**src/rtl/sha1_msg_padder.sv**
```systemverilog
// sha1_msg_padder
// Message-side front end for the SHA-1 core. Collects a byte stream into a
// single 512-bit buffer, appends the 0x80 marker, zero fill and the 64-bit
// big-endian bit length, and hands out one block at a time.
//
// Ports:
//   clk          clock
//   reset        synchronous, active-high reset
//   in_data      message byte
//   in_valid     in_data valid
//   in_last      marks the final byte of the message
//   in_empty     (only with SHA1_PAD_EMPTY_EN) final beat carries no byte
//   in_ready     byte accepted on the edge where in_valid & in_ready
//   block        padded block, byte 0 in [511:504], byte 63 in [7:0]
//   block_valid  block holds a complete block
//   block_ready  consumer takes the block on valid & ready
//   block_last   block is the final block of the current message
//
// Optional feature macro: SHA1_PAD_EMPTY_EN adds in_empty so that
// zero-length messages can be expressed.
module sha1_msg_padder #(
    parameter int LEN_WIDTH = 32
) (
    input  logic         clk,
    input  logic         reset,
    input  logic [7:0]   in_data,
    input  logic         in_valid,
    input  logic         in_last,
`ifdef SHA1_PAD_EMPTY_EN
    input  logic         in_empty,
`endif
    output logic         in_ready,
    output logic [511:0] block,
    output logic         block_valid,
    input  logic         block_ready,
    output logic         block_last
);

    typedef enum logic [1:0] {FILL, PAD, LEN, EMIT} state_t;

    state_t               state_q, state_d;
    state_t               pending_q, pending_d;
    logic [6:0]           pos_q, pos_d;
    logic [LEN_WIDTH-1:0] count_q, count_d;
    logic [511:0]         block_q, block_d;
    logic                 blockValid_q, blockValid_d;
    logic                 blockLast_q, blockLast_d;
    logic                 inReady_q, inReady_d;
    logic                 padStarted_q, padStarted_d;

    logic                 accept;
    logic                 emptyBeat;
    logic                 wrEn;
    logic [7:0]           wrByte;
    logic [63:0]          lenBits;
    logic [8:0]           bitBase;

`ifdef SHA1_PAD_EMPTY_EN
    assign emptyBeat = in_last & in_empty;
`else
    assign emptyBeat = 1'b0;
`endif

    // in_ready is a register that is only ever set while the FSM is in FILL,
    // so it alone qualifies an accepted beat.
    assign accept  = in_valid & inReady_q;
    assign lenBits = 64'(count_q) << 3;
    // Byte index pos maps to bit offset (63 - pos) * 8 in the buffer.
    assign bitBase = {~pos_q[5:0], 3'b000};

    // Next-state logic: every state writes at most one byte per cycle into
    // the buffer at pos. Blocks always leave through EMIT, which remembers
    // where to resume (FILL for more data, PAD when padding spilled over).
    always_comb begin
        state_d      = state_q;
        pending_d    = pending_q;
        pos_d        = pos_q;
        count_d      = count_q;
        block_d      = block_q;
        blockValid_d = blockValid_q;
        blockLast_d  = blockLast_q;
        padStarted_d = padStarted_q;
        wrEn         = 1'b0;
        wrByte       = 8'h00;

        case (state_q)
            FILL: begin
                if (accept) begin
                    if (!emptyBeat) begin
                        wrEn    = 1'b1;
                        wrByte  = in_data;
                        pos_d   = pos_q + 7'd1;
                        count_d = count_q + {{(LEN_WIDTH-1){1'b0}}, 1'b1};
                    end
                    if (in_last) begin
                        padStarted_d = 1'b0;
                        if (pos_d == 7'd64) begin
                            state_d      = EMIT;
                            pending_d    = PAD;
                            blockValid_d = 1'b1;
                        end else begin
                            state_d = PAD;
                        end
                    end else if (pos_d == 7'd64) begin
                        state_d      = EMIT;
                        pending_d    = FILL;
                        blockValid_d = 1'b1;
                    end
                end
            end

            PAD: begin
                // The marker byte goes out exactly once per message, even
                // when padding continues into a second block.
                wrEn         = 1'b1;
                wrByte       = padStarted_q ? 8'h00 : 8'h80;
                padStarted_d = 1'b1;
                pos_d        = pos_q + 7'd1;
                if (pos_d == 7'd56) begin
                    state_d = LEN;
                end else if (pos_d == 7'd64) begin
                    state_d      = EMIT;
                    pending_d    = PAD;
                    blockValid_d = 1'b1;
                end
            end

            LEN: begin
                // pos 56..63 selects length bytes MSB first.
                wrEn   = 1'b1;
                wrByte = lenBits[{~pos_q[2:0], 3'b000} +: 8];
                pos_d  = pos_q + 7'd1;
                if (pos_d == 7'd64) begin
                    state_d      = EMIT;
                    pending_d    = FILL;
                    blockValid_d = 1'b1;
                    blockLast_d  = 1'b1;
                end
            end

            EMIT: begin
                if (block_ready) begin
                    blockValid_d = 1'b0;
                    pos_d        = 7'd0;
                    block_d      = '0;
                    state_d      = pending_q;
                    if (blockLast_q) begin
                        count_d     = '0;
                        blockLast_d = 1'b0;
                        state_d     = FILL;
                    end
                end
            end

            default: state_d = FILL;
        endcase

        if (wrEn) begin
            block_d[bitBase +: 8] = wrByte;
        end
    end

    assign inReady_d = (state_d == FILL);

    // State and all outputs are registered here; reset aborts any message
    // in flight and drops in_ready for the reset cycle.
    always_ff @(posedge clk) begin
        if (reset) begin
            state_q      <= FILL;
            pending_q    <= FILL;
            pos_q        <= 7'd0;
            count_q      <= '0;
            block_q      <= '0;
            blockValid_q <= 1'b0;
            blockLast_q  <= 1'b0;
            inReady_q    <= 1'b0;
            padStarted_q <= 1'b0;
        end else begin
            state_q      <= state_d;
            pending_q    <= pending_d;
            pos_q        <= pos_d;
            count_q      <= count_d;
            block_q      <= block_d;
            blockValid_q <= blockValid_d;
            blockLast_q  <= blockLast_d;
            inReady_q    <= inReady_d;
            padStarted_q <= padStarted_d;
        end
    end

    assign in_ready    = inReady_q;
    assign block       = block_q;
    assign block_valid = blockValid_q;
    assign block_last  = blockLast_q;

endmodule

```
**config.mk**
```make
export PLATFORM = asap7
export DESIGN_NAME = sha1_msg_padder
export DESIGN_NICKNAME = d
export VERILOG_FILES = /design/src/rtl/sha1_msg_padder.sv
export SDC_FILE = /design/constraint.sdc
export NUM_CORES = 1
export LEC_CHECK = 0
export ABC_AREA = 1
export BUFFER_PORTS_ARGS = -buffer_cell BUFx2_ASAP7_75t_R
export CAP_MARGIN = 5
export CORE_MARGIN = 2
export CORE_UTILIZATION = 40
export CORNER = WC
export DETAILED_ROUTE_END_ITERATION = 8
export GPL_TIMING_DRIVEN = 0
export SYNTH_ARGS = -nofsm -noshare
export SYNTH_HDL_FRONTEND = slang
export SYNTH_SLANG_ARGS = --single-unit
```
**constraint.sdc**
```tcl
# times in ps, capacitances in fF
create_clock -name clk -period 560 [get_ports clk]
set_input_delay 112 -clock clk [delete_from_list [all_inputs] [get_ports clk]]
set_output_delay 112 -clock clk [all_outputs]
set_load 5 [all_outputs]
```
==> results of run 1 <==
[registers in the layout, indices dropped and copies added, names as in the netlist]
signal,cells
pending_q,1
block_last,1
padStarted_q,1
pos_q,7
count_q,32
block,512
in_ready,1
state_q,2
block_valid,1
[metal layers]
metal / vias to the layer above / part of all wire / GRT usage / wire length [µm]
M1: 12200 / - / - / -
M2: 18600 / 0.37 / 0.278 / 5370
M3: 2121 / 0.47 / 0.248 / 6900
M4: 418 / 0.12 / 0.0533 / 1770
M5: 4 / 0.034 / 0.0256 / 495
M6: 0 / 0 / 0 / 0
M7: - / 0 / 0 / 0
[Yosys cell counts, types with 8 or more instances]
master	count
DFFHQNx1	558
NOR2x1	150
AOI22x1	11
NAND2x1	516
OAI21x1	44
AND2x2	45
OA21x2	43
AND3x1	64
OR5x1	13
BUFx2	147
NOR3x1	11
NOR2x2	68
NAND3x1	221
NAND2x2	8
AOI21x1	505
INVx2	19
OR3x1	220
BUFx3	41
INVx1	587
AO21x1	110
[logic make-up (layout without fill, tap and decap cells)]
logic type      count (synthesis)  in the layout  synth area share
compound gates                724            724             0.191
xor+xnor                        5              5           0.00188
buf+inv                       805           1538             0.100
flops                         558            558             0.382
simple gates                 1330           1330             0.325
[timing repair]
action,CTS,global route
gates cloned,0,3
setup buffers,53,96
pin swaps,25,35
setup endpoints to repair,509,417
resized for setup,90,47
[where the power goes]
part           switching [W]  leakage (nW)  internal, W  total, W
combinational       0.000118          5430    0.0000381  0.000162
sequential        0.00000191          1400     0.000933  0.000937
clock               0.000361           307     0.000401  0.000762
[final cells by class]
| type | count | area [µm²] |
|---|---|---|
| Inverter | 609 | 27.4 |
| Timing Repair Buffer | 677 | 52.3 |
| Clock buffer | 49 | 13.3 |
| Clock inverter | 14 | 1.52 |
| Fill cell | 5801 | 549 |
| Multi-Input combinational cell | 2059 | 224 |
| Tap cell | 301 | 8.78 |
| Sequential cell | 558 | 163 |
| Buffer | 189 | 16.0 |
[through the flow]
stage	power, W	setup slack, ps
6_report	0.00186	5.98
5_1_grt	0.00189	-4.35
4_1_cts	0.00185	-21.5
3_5_place_dp	0.00111	-111
3_3_place_gp	0.00111	-111
2_1_floorplan	0.00107	44.6
[worst max-delay path, cell delays in order (launching register included)]
cell and delay [ps]:
DFFHQNx1 101, NOR2x1 41, INVx2 29, NAND2x2 43, NOR2x2 35, INVx2 26, BUFx5 58, NOR2x2 46
BUFx3 59, OR3x1 54, AOI21x1 18
[path summary, 6_finish.rpt]
path                    start           end  cells past startpoint
hold / removal        in_last  padStarted_q                      4
hold reg to reg   block_valid   block_valid                      1
setup reg to reg   state_q[1]    block[509]                     10
setup / recovery   state_q[1]    block[509]                     10
[cell usage in the layout (no fill, tap or decap), types with 2 or more instances in the layout]
cell	Yosys	final
INVx3	2	20
BUFx6f	2	41
NOR2x2	68	117
BUFx10	0	3
AND2x2	45	45
OR3x1	220	220
OR2x2	5	5
AND2x4	2	2
AND3x1	64	64
AOI21x1	505	505
BUFx12f	3	3
OAI21x1	44	44
BUFx3	41	60
BUFx16f	0	31
BUFx4f	1	15
AO21x1	110	110
OR5x1	13	13
NAND3x1	221	221
NOR3x2	0	4
BUFx2	147	753
BUFx8	0	5
INVx1	587	575
OR4x1	5	5
OA21x2	43	43
OAI22x1	3	3
INVx5	0	4
DFFHQNx1	558	557
NAND2x2	8	16
BUFx24	0	3
XOR2x2	5	5
NAND2x1	516	508
OA211x2	3	3
NOR2x1	150	101
AOI22x1	11	11
NOR3x1	11	7
INVx2	19	20
AO22x1	2	2
AOI211x1	2	2
==> results.cfg, run 1 <==
[outcome]
status = finished clean

[placement]
dp_hpwl_um = 11300
numPortBuffers = 525
placed_area_um2 = 473
place_congestion = 0.612
dp_cells = 4248

[worst_hold_path]
min-delay-path-class = in -> reg

[sta]
setup_violations = 0
rsz0062_at_grt = yes
max_slew_margin = 0.472
tightest_slew_ps = 169
final_hold_viol_count = 0
timing.final.crit_share = 0.989
hold_slack_ps = 45.7
worst_clock_skew_ps = 16.1
finalSetupTns_ps = 0
slew_viol_final = 0
fmax_mhz = 1800
min_period_ps = 554

[global_routing]
grt_pass1_wl_um = 19900
grt_max_degree = 23
grt_pass1_vias = 28100
grtUsageTotal = 0.124
grt_overflow_total = 0

[detailed_routing]
drt_iter0_drc = 581
vias = 33400
viasPerCell = 7.49
drc = 0
avgRoutedWirePerCell_um = 3.26
ant_nets = 0
drt_wl_total_um = 14500
dr.pass1.iters = 4

[cts]
clk_pin_slew_worst_paths_ps = 24
clock_latency_ps = 142
numCtsBuffers = 35
clock_path_buffers = 3
cts-htree-levels = 2
cts_sinks = 558
cts_hold_buffers = 0
cts_tree = done
cts-root-buf = BUFx8

[cells_and_area]
final_nets = 4142
final_cell_area_um2 = 506
syn2layout_area_growth_pct = 18.9
utilization = 0.480
stdcell_count = 4456
num_antenna_cells = 0
final_layout_size_suffix_gt1_frac = 0.290

[setup_path]
critical_path_class = reg -> reg
worstPathArrival_ps = 662
worst-r2r-setup-slack_ps = 6
critPathMaxFanout = 10
start_kind = flip-flop
critPathRequiredTime_ps = 668
cp-end-kind = flip-flop

[synth]
synth_cells = 3422
synth_top_cell_by_area = DFFHQNx1
yosysWarnings = 1
syn_area_um2 = 426
syn_avg_cell_area_um2 = 0.124
synth_top_area_frac = 0.382
yosysSeqAreaShare = 0.382
synthFlopType = DFFHQNx1
synthDistinctLibCells = 38
syn_nets = 3435
ys_seq_elements = 558
synth-async-reset-ratio = 0
synth_area_leaders = DFFHQNx1, AOI21x1, NAND2x1, NAND3x1, INVx1

[pwr]
ir_worst_vdd_v = 0.00350
p_leak_nw = 7140
power_density_nw_per_um2 = 3670

[floorplanning]
dieWidth_um = 36.6
coreArea_um2 = 1060
fp-row-count = 120
initial_utilization = 0.404
ioPinCount = 528
dieArea_um2 = 1340
die_h_um = 36.6

[job]
drv_cap = 0
Note: power is estimated with default switching activity, not from simulation.
==> run 2, diff against run 1 <==
PLACE_DENSITY = 0.71   (was default)
SETUP_SLACK_MARGIN = 30.0   (was default)
clock period = 570 ps   (was 560 ps; I/O delays follow)
==> results.cfg, run 2 (synthesis results as in run 1) <==
[detailed_routing]
avgRoutedWirePerCell_um = 3.25
dr.pass1.iters = 5
routedLengthm2_um = 5030
viasPerCell = 7.59
drc = 0
drt_wl_total_um = 14500
wl_m4_um = 1960
route.m3.wl_um = 6850
ant_nets = 0
drt_iter0_drc = 603
vias = 33800

[cts]
numCtsBuffers = 36
cts_tree = done
clk_pin_slew_worst_paths_ps = 24
cts_hold_buffers = 0
clock_latency_ps = 139
cts_sinks = 558
cts-htree-levels = 2
clock_path_buffers = 3
cts-root-buf = BUFx8

[pwr]
power.share.combinational = 0.091
internal_power_w = 0.00134
pwr-share-seq = 0.506
p_total_w = 0.00182
ir_worst_vdd_v = 0.00321
sw_frac_of_total = 0.260
p_leak_nw = 7180
switchingPower_w = 0.000472
clockPowerShare = 0.403
power_density_nw_per_um2 = 3580

[cells_and_area]
final_common_cell = BUFx2
syn2layout_area_growth_pct = 19.1
final_nets = 4134
num-fill-cells = 5328
layout_common_cells = BUFx2, INVx1, DFFHQNx1
num_antenna_cells = 0
stdcell_count = 4449
final_layout_size_suffix_gt1_frac = 0.291
largest_reg_flops = 512

[setup_path]
critPathRequiredTime_ps = 675
cp-end-kind = flip-flop
r2r_end = block[93]
critPathMaxFanout = 8
worst-r2r-setup-slack_ps = 31
critical_path_class = reg -> reg
r2r_cells = 12
worstPathArrival_ps = 644
worstReg2RegStart = pos_q[1]
start_kind = flip-flop

[sta]
slew_viol_final = 0
worst_clock_skew_ps = 14.6
fmax_mhz = 1860
tightest_slew_ps = 161
min_period_ps = 539
max_slew_margin = 0.498
rsz0062_at_grt = yes
setup_violations = 0
hold_slack_ps = 51.7
finalSetupTns_ps = 0
timing.final.crit_share = 0.945
final_hold_viol_count = 0

[placement]
numPortBuffers = 525
place_congestion = 0.624
dp_cells = 4248
dp_hpwl_um = 11200

[worst_hold_path]
whs_endpoint = block_valid
min-delay-path-class = in -> reg
hold_start = block_ready
hold_path_depth = 3

[global_routing]
grt_overflow_total = 0
grt_max_degree = 23
grtUsageTotal = 0.124
grt_pass1_vias = 28800
grt_pass1_wl_um = 19900

[floorplanning]
ioPinCount = 528
fp-row-count = 120
coreArea_um2 = 1060
dieArea_um2 = 1340
die_h_um = 36.6
dieWidth_um = 36.6
initial_utilization = 0.404

[outcome]
status = finished clean

[job]
drv_cap = 0
-- run 2: worst max path at each step --
| stage | startpoint | end |
|---|---|---|
| after floorplan | block_ready | count_q[11] |
| after global placement | in_valid | block[496] |
| after detailed placement | in_valid | block[496] |
| after CTS | state_q[0] | block[384] |
| after global routing | pos_q[1] | block[94] |
| final | pos_q[1] | block[93] |
-- run 2: power by group through the flow --
stage / sequential [W] / clock [W] / combinational (W)
4_1_cts: 0.000921 / 0.000733 / 0.000157
5_1_grt: 0.000920 / 0.000761 / 0.000168
3_5_place_dp: 0.000952 / 0 / 0.000135
6_report: 0.000921 / 0.000733 / 0.000165
2_1_floorplan: 0.000952 / 0 / 0.000101
3_3_place_gp: 0.000952 / 0 / 0.000135
-- run 2: through the flow --
stage	worst slack [ps]	util	instance area, µm²
2_1_floorplan	53.1	-	426
3_3_place_gp	-94.3	0.448	473
3_5_place_dp	-95.5	0.448	473
4_1_cts	30.4	0.478	504
5_1_grt	18.0	0.481	507
6_report	31.3	0.481	507
-- run 2: final cells by class --
cell class                 instances  area [µm²]  share of cell area
multi-input combinational       2060         225               0.443
sequential                       558         163               0.321
timing repair buffer             660        51.7               0.102
inverter                         609        27.6              0.0543
buffer                           196        17.1              0.0337
clock buffer                      53        13.1              0.0258
tap                              301        8.78              0.0173
clock inverter                    12        1.90             0.00374
-- run 2: worst max-delay path, cell delays in order (launching register included) --
cell and delay [ps]:
DFFHQNx1 111, NOR2x2 44, BUFx6f 37, NAND2x2 15, NOR2x2 31, INVx6 21
NAND3x2 49, BUFx6f 41, BUFx12f 27, NOR2x2 25, NOR2x2 49, NAND2x1 27
AOI21x1 19
-- run 2: layer usage --
metal  up-vias  GRT usage  part of all wire
M4         466     0.0486              0.14
M3        2461      0.249              0.47
M5           6     0.0314             0.043
M6           0          0                 0
M2       18600      0.273              0.35
M1       12200          -                 -
M7           -          0                 0
-- run 2: what timing repair did --
item	in CTS	in global routing
setup buffers	110	22
pin swaps	52	36
cloned	2	2
setup endpoints to repair	527	446
resized for setup	135	42
